**src/rtl/pc_stack_pkg.sv**
```systemverilog
// Shared types and helpers for the ez8 program-counter controller.
package pc_stack_pkg;

  // Controller state. STOPPED and ERROR are left only through reset.
  typedef enum logic [1:0] {
    ST_RUN     = 2'd0,
    ST_STOPPED = 2'd1,
    ST_ERROR   = 2'd2
  } pc_state_e;

  // Width of a stack occupancy counter that must be able to hold 0..depth.
  function automatic int stack_lvl_w(input int depth);
    return $clog2(depth + 1);
  endfunction

endpackage

```
**src/rtl/pc_stack_ctrl_call_stack.sv**
```systemverilog
// call_stack: register-array LIFO holding return addresses.
// The top entry is readable combinationally. The caller never issues push
// and pop in the same cycle; a push when full or a pop when empty is dropped.
module call_stack
  import pc_stack_pkg::*;
#(
  parameter  int WIDTH = 12,
  parameter  int DEPTH = 8,
  localparam int LW    = stack_lvl_w(DEPTH),
  localparam int IW    = $clog2(DEPTH)
) (
  input  logic             clk,
  input  logic             reset,
  input  logic             push_i,
  input  logic             pop_i,
  input  logic [WIDTH-1:0] data_i,
  output logic [WIDTH-1:0] top_o,
  output logic [LW-1:0]    level_o,
  output logic             full_o,
  output logic             empty_o
);

  logic [WIDTH-1:0] mem_q [DEPTH];
  logic [LW-1:0]    level_q;
  logic [IW-1:0]    wr_idx;
  logic [IW-1:0]    rd_idx;

  // The next free slot is indexed by the occupancy; the top sits one below it.
  assign wr_idx  = level_q[IW-1:0];
  assign rd_idx  = IW'(level_q - LW'(1));
  assign full_o  = (level_q == LW'(DEPTH));
  assign empty_o = (level_q == '0);
  assign level_o = level_q;
  assign top_o   = empty_o ? '0 : mem_q[rd_idx];

  // Storage write: entries need no reset since occupancy gates every read.
  always_ff @(posedge clk) begin
    if (push_i && !full_o) begin
      mem_q[wr_idx] <= data_i;
    end
  end

  // Occupancy counter with synchronous active-low reset.
  always_ff @(posedge clk) begin
    if (!reset) begin
      level_q <= '0;
    end else if (push_i && !full_o) begin
      level_q <= level_q + LW'(1);
    end else if (pop_i && !empty_o) begin
      level_q <= level_q - LW'(1);
    end
  end

endmodule

```
**src/rtl/pc_stack_ctrl.sv**
```systemverilog
// pc_stack_ctrl: program-counter controller for the ez8 fetch stage.
// Drives the registered-read instruction memory address and a kill flag that
// squashes the instruction in decode after taken branches, returns and skips.
// Optional feature macro: PC_IRQ_EN adds the irq port and interrupt entry.
// Handshake: there is no valid/ready pair; pause=1 freezes every register,
// and control inputs are honoured only while running, unpaused and not killed.
module pc_stack_ctrl
  import pc_stack_pkg::*;
#(
  parameter  int ADDR_WIDTH  = 12,
  parameter  int STACK_DEPTH = 8,
  parameter  int IRQ_VECTOR  = 1,
  localparam int LVL_W       = stack_lvl_w(STACK_DEPTH)
) (
  input  logic                  clk,
  input  logic                  reset,
  input  logic                  pause,
  input  logic [ADDR_WIDTH-1:0] goto_addr,
  input  logic                  goto,
  input  logic                  call,
  input  logic                  ret,
  input  logic                  skip,
`ifdef PC_IRQ_EN
  input  logic                  irq,
`endif
  output logic [ADDR_WIDTH-1:0] pc_out,
  output logic                  kill,
  output logic                  stopped,
  output logic                  error,
  output logic [LVL_W-1:0]      stack_level,
  output pc_state_e             dbg_state
);

  pc_state_e             state_q, state_d;
  logic [ADDR_WIDTH-1:0] pc_q, pc_d;
  logic [ADDR_WIDTH-1:0] dec_pc_q, dec_pc_d;
  logic                  kill_q, kill_d;

  logic                  push, pop;
  logic [ADDR_WIDTH-1:0] push_data;
  logic [ADDR_WIDTH-1:0] top;
  logic [LVL_W-1:0]      level;
  logic                  full, empty;
  logic                  advance, act;

`ifdef PC_IRQ_EN
  localparam logic [ADDR_WIDTH-1:0] IRQ_VEC = ADDR_WIDTH'(IRQ_VECTOR);
  logic                  in_irq_q, in_irq_d;
  logic [LVL_W-1:0]      irq_level_q, irq_level_d;
`endif

  call_stack #(
    .WIDTH (ADDR_WIDTH),
    .DEPTH (STACK_DEPTH)
  ) u_stack (
    .clk     (clk),
    .reset   (reset),
    .push_i  (push),
    .pop_i   (pop),
    .data_i  (push_data),
    .top_o   (top),
    .level_o (level),
    .full_o  (full),
    .empty_o (empty)
  );

  // Next-state logic: priority ret > call > goto > skip > (irq) > sequential.
  always_comb begin
    state_d   = state_q;
    pc_d      = pc_q;
    dec_pc_d  = dec_pc_q;
    kill_d    = kill_q;
    push      = 1'b0;
    pop       = 1'b0;
    push_data = dec_pc_q + ADDR_WIDTH'(1);
`ifdef PC_IRQ_EN
    in_irq_d    = in_irq_q;
    irq_level_d = irq_level_q;
`endif
    advance = (state_q == ST_RUN) && !pause;
    act     = advance && !kill_q;

    if (state_q != ST_RUN) begin
      kill_d = 1'b1;
    end else if (advance) begin
      dec_pc_d = pc_q;
      pc_d     = pc_q + ADDR_WIDTH'(1);
      kill_d   = 1'b0;
      if (act) begin
        if (ret) begin
          kill_d = 1'b1;
          if (empty) begin
            state_d = ST_ERROR;
            pc_d    = pc_q;
          end else begin
            pc_d = top;
            pop  = 1'b1;
`ifdef PC_IRQ_EN
            if (in_irq_q && ((level - LVL_W'(1)) == irq_level_q)) begin
              in_irq_d = 1'b0;
            end
`endif
          end
        end else if (call && full) begin
          kill_d  = 1'b1;
          state_d = ST_ERROR;
          pc_d    = pc_q;
        end else if (call || goto) begin
          // A call pushes its return address and then behaves as a goto.
          kill_d = 1'b1;
          push   = call;
          if (goto_addr == dec_pc_q) begin
            state_d = ST_STOPPED;
            pc_d    = pc_q;
          end else begin
            pc_d = goto_addr;
          end
        end else if (skip) begin
          kill_d = 1'b1;
`ifdef PC_IRQ_EN
        end else if (irq && !in_irq_q) begin
          // The squashed decode instruction is re-executed on return.
          kill_d = 1'b1;
          if (full) begin
            state_d = ST_ERROR;
            pc_d    = pc_q;
          end else begin
            push        = 1'b1;
            push_data   = dec_pc_q;
            pc_d        = IRQ_VEC;
            in_irq_d    = 1'b1;
            irq_level_d = level;
          end
`endif
        end
      end
    end
  end

  // State register with synchronous active-low reset overriding pause.
  always_ff @(posedge clk) begin
    if (!reset) begin
      state_q  <= ST_RUN;
      pc_q     <= '0;
      dec_pc_q <= '0;
      kill_q   <= 1'b1;
    end else begin
      state_q  <= state_d;
      pc_q     <= pc_d;
      dec_pc_q <= dec_pc_d;
      kill_q   <= kill_d;
    end
  end

`ifdef PC_IRQ_EN
  // Interrupt bookkeeping: nesting is blocked while a handler is active.
  always_ff @(posedge clk) begin
    if (!reset) begin
      in_irq_q    <= 1'b0;
      irq_level_q <= '0;
    end else begin
      in_irq_q    <= in_irq_d;
      irq_level_q <= irq_level_d;
    end
  end
`endif

  assign pc_out      = pc_q;
  assign kill        = kill_q;
  assign stopped     = (state_q != ST_RUN);
  assign error       = (state_q == ST_ERROR);
  assign stack_level = level;
  assign dbg_state   = state_q;

endmodule

```
**config.mk**
```make
export PLATFORM = asap7
export DESIGN_NAME = pc_stack_ctrl
export DESIGN_NICKNAME = d
export VERILOG_FILES = /design/src/rtl/pc_stack_pkg.sv /design/src/rtl/pc_stack_ctrl_call_stack.sv /design/src/rtl/pc_stack_ctrl.sv
export SDC_FILE = /design/constraint.sdc
export NUM_CORES = 1
export LEC_CHECK = 0
export ABC_CLOCK_PERIOD_IN_PS = 400
export BUFFER_PORTS_ARGS = -buffer_cell BUFx2_ASAP7_75t_R
export CAP_MARGIN = 20
export CORE_MARGIN = 1.5
export CORE_UTILIZATION = 60
export CORNER = TC
export CTS_CLUSTER_DIAMETER = 20
export DETAILED_ROUTE_END_ITERATION = 10
export PLACE_DENSITY_LB_ADDON = 0.08
export SYNTH_ARGS = -nofsm -noshare
export SYNTH_HDL_FRONTEND = slang
export SYNTH_SLANG_ARGS = --single-unit
```
**constraint.sdc**
```tcl
# times in ps, capacitances in fF
create_clock -name clk -period 400 [get_ports clk]
set_input_delay 60 -clock clk [delete_from_list [all_inputs] [get_ports clk]]
set_output_delay 60 -clock clk [all_outputs]
set_load 3 [all_outputs]
```
# Word-level counts from Yosys, hierarchy flattened
# Memory sizes are Yosys's and may differ from the RTL's.
# Cells that the tools add are included.
[word_totals]
inputBits = 19
ff_bits = 31
n_memories = 1
out_inout_bits = 21
ramBits = 96
[op_classes]
n_eq_ne = 7
reduce_logical = 20
addsub = 4
n_mux = 31
bitwise_logic = 2
[memory_table]
columns = ["name", "words", "word_bits", "read_ports", "rd_ports_with_merged_regs", "write_ports", "line_no", "text"]
rows = [
  ["u_stack.mem_q", 8, 12, 1, 0, 1, "pc_stack_ctrl_call_stack.sv:23", "logic [WIDTH-1:0] mem_q [DEPTH];"],
]
[op_table]
columns = ["cell", "n"]
rows = [
  ["two-way mux 12 bit", 6],
  ["adder 12 x 1 -> 12 bit (second input constant)", 2],
  ["two-way mux 1 bit", 18],
  ["== test 12 bit", 1],
  ["two-way mux 2 bit", 5],
  ["two-way mux 4 bit", 2],
  ["inequality test 3 bit (second input constant)", 2],
  ["AND reduction 6 bit", 1],
  ["nonzero test 3 bit", 2],
  ["logical AND 1 bit", 5],
  ["AND reduction 5 bit", 1],
  ["adder 4 x 1 -> 4 bit (second input constant)", 1],
  ["== test 4 bit (second input constant)", 1],
  ["logical NOT 1 bit", 4],
  ["logical NOT 4 bit", 1],
  ["inequality test 4 bit (second input constant)", 1],
  ["nonzero test 2 bit", 2],
  ["subtractor 4 x 1 -> 4 bit (second input constant)", 1],
  ["== test 2 bit (second input constant)", 1],
  ["logical NOT 2 bit", 1],
  ["inequality test 2 x 1 -> 1 bit (second input constant)", 1],
  ["NOT 1 bit", 2],
  ["AND reduction 2 bit", 1],
  ["OR reduction 2 bit", 1],
  ["logical OR 1 bit", 1],
]

# Logic depth before layout (Yosys ltp)
# Gate-level depths: netlist of the first run.
[logic_depth]
word_depth = 10
depth_mapped = 9

# By module
# A second synthesis of the first run with hierarchy kept.
[unflattened]
hier_cells = 823
area_unflattened_um2 = 102.687
[by_module_without_submodules]
columns = ["module", "seq_area_each_um2", "area_per_inst_um2", "cells_each", "n_inst"]
rows = [
  ["call_stack", 29.160, 70.553, 569, 1],
  ["pc_stack_ctrl", 7.873, 32.134, 254, 1],
]

# Worst setup path after synthesis of the first run
# No wires, ideal clock.
[synth_timing]
kind = "register to register"
startpoint = "register dec_pc_q[2]"
endpoint = "memory u_stack.mem_q[4][10]"
arrival_time_ps = 315.0
setup_time_ps = 20.1
path_stages_with_launch = 7
path_slack_ps = 64.9
path_cell_list = "DFFHQNx1 > OR5x1 > OR5x1 > OR2x2 > XOR2x2 > AND5x1 > AO21x1"
[synth_via]
elab_chain_len = 1
[synth_rtl]
columns = ["item", "line_no", "text"]
rows = [
  ["start: declaration", "pc_stack_ctrl.sv:36", "logic [ADDR_WIDTH-1:0] dec_pc_q, dec_pc_d;"],
  ["start signal: assignment", "pc_stack_ctrl.sv:150", "dec_pc_q <= dec_pc_d;"],
  ["adder 12 x 1 -> 12 bit", "pc_stack_ctrl.sv:75", "push_data = dec_pc_q + ADDR_WIDTH'(1);"],
  ["end: declaration", "pc_stack_ctrl_call_stack.sv:23", ""],
]
# No other way between the ends.

# Worst setup path in the final report of the first run
[layout_timing]
startpoint = "register u_stack.level_q[1], in the netlist u_stack.level_o[1]"
endpoint = "register pc_q[10], in the netlist pc_out[10]"
[layout_via]
elab_chain_len = 5
[layout_rtl]
columns = ["item", "line_no", "text"]
rows = [
  ["start: declaration", "pc_stack_ctrl_call_stack.sv:24", "logic [LW-1:0] level_q;"],
  ["start signal: assignment", "pc_stack_ctrl_call_stack.sv:48", "level_q <= level_q + LW'(1);"],
  ["start signal: assignment", "pc_stack_ctrl_call_stack.sv:50", "level_q <= level_q - LW'(1);"],
  ["subtractor 4 x 1 -> 4 bit", "pc_stack_ctrl_call_stack.sv:30", "assign rd_idx = IW'(level_q - LW'(1));"],
  ["memory read (8 x 12 bit)", "--", ""],
  ["two-way mux 12 bit", "pc_stack_ctrl.sv:92", "if (empty) begin"],
  ["two-way mux 12 bit", "pc_stack_ctrl.sv:90", "if (ret) begin"],
  ["two-way mux 12 bit", "pc_stack_ctrl.sv:89", "if (act) begin"],
  ["end signal: assignment", "pc_stack_ctrl.sv:149", "pc_q <= pc_d;"],
  ["end: declaration", "pc_stack_ctrl.sv:35", "logic [ADDR_WIDTH-1:0] pc_q, pc_d;"],
]
# Several ways; a longest one is shown, not always the timed one. The select of a mux whose other input is x is not followed.
# A chain may end at the register's enable or synchronous reset.

==> out/metrics.cfg, run 1 <==
[floorplanning]
coreArea_um2 = 157.6
num_rows = 46
fp.dieH_um = 15.70
die-area_um2 = 246.6
fp.dieW_um = 15.70
io_pins = 40
initial_core_util_pct = 61.42

[min_path]
min-delay-start = pause
hold_end = kill$_SDFFE_PP1P_
min_path_type = in -> reg
worst_hold_path.num_cells = 3

[route]
wl_m3_mm = 1.048
initialDrtViolationCount = 219
drc = 0
drt-total-wl_mm = 2.161
dr_wl_m4_um = 240
wl_per_cell_um = 2.445
wl_m2_um = 820
via_per_inst = 8.106
dr.pass1.iters = 4
ant_nets = 0
via_count = 7166

[setup_path]
critPathBufInv = 1
rr_worst_depth = 6
r2r_end = pc_out[10]$_SDFFE_PN0P_
cp.arrival_ps = 429
endpoint_kind = flop
cp_top_family = compound AO/OA/AOI/OAI gates
reg2reg_from = u_stack.level_o[1]$_SDFFE_PN0P_
cpPeakStageDelay_ps = 75
startpoint_type = flop
slowest_stage = DFFHQNx2
crit_chain = INVx1 > NAND2x1 > OA222x2 > AOI211x1 > OA33x2 > OA211x2
r2r_setup_slack_ps = 48
worstPathRequired_ps = 477
cp_max_fo = 14
worst-setup-path-type = reg -> reg

[global_routing]
grt_max_degree = 34
grt_usage_pct = 10.63
grt_pass1_vias = 6370
grt-ovfl-total = 0
grt_most_used_layer = M2
grt_pass1_wl_mm = 3.329
grt_util_m4_pct = 3.066
grtUsagem2_pct = 24.93
use_m3_pct = 20.78

[clock_network]
clock_sinks = 127
path_clk_slew_ps = 16
cts_inserted_buffers = 17
insertion_delay_ps = 85
cts_htree_levels = 4
post-cts-setup-buffers = 0
clk_path_buf_depth = 2
cts_resized = 0
cts_tree = done
hold_buffers = 0
cts_root_buffer = BUFx4

[synthesis]
netlist.area_leader.share_pct = 38.25
synth_cell_type_count = 43
ys_seq_area_share_pct = 38.25
syn_area_per_cell_um2 = 0.1293
ys_seq_elements = 127
netlist_area_um2 = 96.81
synth_area_leaders = DFFHQNx1 (38%), NAND2x1 (9.9%), OA21x2 (9.0%), AO21x1 (5.2%), AND2x2 (4.9%)
synth_top_area_cell = DFFHQNx1
yosysWarnings = 1
syn_inst = 749
synth_nets = 768
netlist_top_cells_count = DFFHQNx1 (127), NAND2x1 (110), OA21x2 (85), AO21x1 (58), AND2x2 (54)
ys.flop_type = DFFHQNx1
synth.most_common_cell = DFFHQNx1
async_flop_share_pct = 0

[sta]
hold_violations = 0
tightestPinTransition_ps = 213.1
holdWs_ps = 30.25
setup_violations = 0
period_share_pct = 88.04
fin_setup_tns_ps = 0
rsz0062_at_grt = no
fmax_mhz = 2840
relSlewSlack_pct = 33.41
slew_viol_final = 0
skew_ps = 5.469
finalCriticalPeriod_ps = 352.1

[pwr]
p_switching_mw = 0.2613
total_power_mw = 1.095
swShare_pct = 23.86
clockPowerShare_pct = 45.7
power.internal_mw = 0.8339
leakagePower_nw = 108.4
peakVddDrop_uv = 3234
power_density_nw_per_um2 = 10200
seqPwrFrac_pct = 40.2
combPwrFrac_pct = 14.2

[cells_and_area]
regArea_um2 = 37.05
fillers = 790
antennaDiodeCount = 0
syn_to_final_growth_pct = 10.96
final_area_um2 = 107.4
drive_gt1_share_pct = 41.16
multi_input_area_um2 = 53.32
layout.nets = 798
final_util_pct = 68.16

[placement]
port_buffers = 39
place_area_um2 = 100.6
dp_hpwl_mm = 1.510
gp_congestion = 0.6253

[flow_run]
cap_viol_max_count = 0

[status]
status = complete, no violations

[how the worst max path moves through the flow]
stage | from | endpoint | slack (ps) | cells past startpoint
global placement | dec_pc_q[2]$_SDFFE_PN0P_ | u_stack.mem_q[4][10]$_DFFE_PP_ | 52 | 6
floorplan | dec_pc_q[2]$_SDFFE_PN0P_ | u_stack.mem_q[4][10]$_DFFE_PP_ | 65 | 6
detailed placement | ret | pc_out[7]$_SDFFE_PN0P_ | 49 | 8
CTS | u_stack.level_o[1]$_SDFFE_PN0P_ | pc_out[10]$_SDFFE_PN0P_ | 48 | 6
global route | u_stack.level_o[1]$_SDFFE_PN0P_ | pc_out[10]$_SDFFE_PN0P_ | 36 | 6
finish | u_stack.level_o[1]$_SDFFE_PN0P_ | pc_out[10]$_SDFFE_PN0P_ | 48 | 6
[cells by family (layout without fill, tap and decap cells)]
family	count (synthesis)	after routing	share of synthesized area, %
simple gates	264	264	24.77
buf+inv	104	147	6.672
flops	127	127	38.25
compound gates	234	234	26.97
xor+xnor	20	20	3.328
[flip-flops by register name, summed over array words and instances, names as in the netlist]
name	flops
pc_out	12
dec_pc_q	12
u_stack.level_o	4
dbg_state	2
kill	1
u_stack.mem_q	96
[worst min-delay path: stages]
cell and delay [ps]:
BUFx2 18, AO21x1 19, OR4x1 16
[power groups by stage]
stage | registers (mW) | clock network (mW) | logic (mW)
detailed placement | 0.451 | 0 | 0.153
finish | 0.440 | 0.500 | 0.155
global placement | 0.450 | 0 | 0.152
global route | 0.441 | 0.513 | 0.161
CTS | 0.440 | 0.501 | 0.154
floorplan | 0.448 | 0 | 0.133
[cells in the final DEF, fill, tap and decap left out, types with 10 or more instances in the layout]
cell type  count
AND2x2        54
AND3x1        15
AO21x1        58
AO32x1        10
BUFx10        20
BUFx2         39
BUFx3         23
DFFHQNx1     126
INVx1         47
NAND2x1      110
NOR2x1        25
OA211x2       38
OA21x2        85
OA222x2       12
OR3x1         22
OR4x1         11
XNOR2x2       11
[through the flow]
stage          std cells  setup slack (ps)
2_1_floorplan        749             64.94
3_3_place_gp         852             51.51
3_5_place_dp         852             49.45
4_1_cts              884             48.37
5_1_grt              884             36.40
6_report             884             47.86
[routing by layer]
layer	vias up	part of all wire, %
M4	62	11
M3	504	48
M7	-	0.19
M2	3916	38
M1	2676	-
M5	4	2.1
M6	4	0
[cell type report]
class / instances / area share (%)
Multi-Input combinational cell: 518 / 49.63
Clock inverter: 5 / 0.6379
Clock buffer: 27 / 5.741
Timing Repair Buffer: 65 / 4.927
Inverter: 50 / 2.077
Sequential cell: 127 / 34.49
Tap cell: 92 / 2.497
Note: power is estimated with default switching activity, not from simulation.
==> inputs of run 2 (changes only) <==
Settings changed: CORE_UTILIZATION 60 to 36, SLEW_MARGIN set to 25.
==> run 2 against run 1 <==
  * Sequential cell count did not move
  * Die area increased by 53%
  * Register-to-register slack about the same
  * Core utilization shrank 28 points
  * Highest routed layer is now M5
  * Via count fell by 3.4%
  * Combinational power hardly changed
  * Cell area about the same
  * Largest cell class unchanged
  * Fmax is 2.8% lower
  * Clock power decreased by 15%
  * Hold slack gained 1.7 ps
  * Wire length increased by 12%
  * Total power shrank 6.7%
  * Largest power group is now registers
==> out/metrics.cfg, run 2 (synthesized netlist as in run 1, its figures left out) <==
[floorplanning]
fp.dieH_um = 19.40
io_pins = 40
initial_core_util_pct = 36.52
die-area_um2 = 376.3
fp.dieW_um = 19.40
coreArea_um2 = 265.1
num_rows = 60

[route]
drt-total-wl_mm = 2.423
initialDrtViolationCount = 137
ant_nets = 0
via_per_inst = 7.563
drc = 0
via_count = 6920
wl_per_cell_um = 2.648
dr.pass1.iters = 3

[sta]
finalCriticalPeriod_ps = 362.4
setup_violations = 0
hold_violations = 0
rsz0062_at_grt = no
tightestPinTransition_ps = 111.3
slew_viol_final = 0
relSlewSlack_pct = 65.21
skew_ps = 5.574
fmax_mhz = 2759
period_share_pct = 90.61
fin_setup_tns_ps = 0

[setup_path]
path_common_cell = BUFx3
worst-setup-path-type = reg -> out
cp.arrival_ps = 302
critPathBufInv = 4
r2r_setup_slack_ps = 48
worstPathRequired_ps = 340
startpoint_type = flop
endpoint_kind = output port
cp_max_fo = 24
cp_top_family = buffers and inverters
cpPeakStageDelay_ps = 53
crit_chain = BUFx3 > INVx1 > BUFx3 > BUFx2
slowest_stage = DFFHQNx1

[placement]
place_inst = 884
port_buffers = 39
dp_hpwl_mm = 1.748
gp_congestion = 0.5373

[clock_network]
path_clk_slew_ps = 16
hold_buffers = 0
cts_root_buffer = BUFx4
cts_inserted_buffers = 17
clock_sinks = 127
cts_resized = 0
insertion_delay_ps = 84
post-cts-setup-buffers = 0
cts_htree_levels = 4
clk_path_buf_depth = 2
cts_tree = done

[global_routing]
grt_max_degree = 34
grt_pass1_vias = 6251
grt_usage_pct = 7.649
grt_pass1_wl_mm = 3.636
grt-ovfl-total = 0

[cells_and_area]
antennaDiodeCount = 0
regArea_um2 = 37.05
largest_reg_flops = 96
multi_input_area_um2 = 53.32
final_cells = 915
fillers = 1338
layout.nets = 802
final_cell_mix = DFFHQNx1 (126), NAND2x1 (110), OA21x2 (85), AO21x1 (58), AND2x2 (54)
drive_gt1_share_pct = 41.38
final_common_cell = DFFHQNx1
regMostFlops = u_stack.mem_q
syn_to_final_growth_pct = 10.89

[pwr]
combPwrFrac_pct = 15.3
p_switching_mw = 0.2513
clockPowerShare_pct = 41.6
leakagePower_nw = 107.4
power_density_nw_per_um2 = 9522
seqPwrFrac_pct = 43.1
swShare_pct = 24.58
power.internal_mw = 0.7708
peakVddDrop_uv = 3116

[min_path]
min_path_type = in -> reg

[status]
status = complete, no violations

[flow_run]
cap_viol_max_count = 0

## run 2: final timing paths
path,start,to,depth (start not counted)
hold / removal,pause,kill$_SDFFE_PP1P_,3
setup reg to reg,dec_pc_q[2]$_SDFFE_PN0P_,u_stack.mem_q[4][10]$_DFFE_PP_,6
setup / recovery,u_stack.level_o[2]$_SDFFE_PN0P_,stack_level[2],4
hold reg to reg,u_stack.mem_q[3][11]$_DFFE_PP_,u_stack.mem_q[3][11]$_DFFE_PP_,2
## run 2: worst min-delay path, cell delays in order
cell,delay [ps]
BUFx2,19
AO21x1,19
OR4x1,15
## run 2: metal layers
metal	wire length (um)	global-route usage, %
M2	1043	18.02
M3	1186	15.49
M4	151	2.049
M5	41	1.482
M6	0	0
M7	0	0
## run 2: through the flow
step                hold slack, ps  instance area (um2)  util (%)  total power [mW]  worst slack (ps)
floorplan                    61.48                96.81         -            0.5805             64.94
global placement             64.88                101.8     38.40            0.6073             49.71
detailed placement           64.64                101.8     38.40            0.6073             47.68
CTS                          30.63                107.4     40.50             1.028             36.53
global route                 29.98                107.4     40.50             1.048             27.59
finish                       31.91                107.4     40.50             1.022             37.57
## run 2: power by group through the flow
stage               logic (mW)  clock network, mW  registers (mW)
finish                   0.156              0.426           0.440
global placement         0.156                  0           0.452
detailed placement       0.156                  0           0.451
floorplan                0.133                  0           0.448
CTS                      0.156              0.431           0.441
global route             0.163              0.444           0.441
## run 2: layout make-up
class	count	share of cell area, %
Timing Repair Buffer	69	5.310
Clock inverter	5	0.3939
Multi-Input combinational cell	518	49.67
Inverter	50	2.078
Sequential cell	127	34.51
Clock buffer	26	4.781
Tap cell	120	3.260
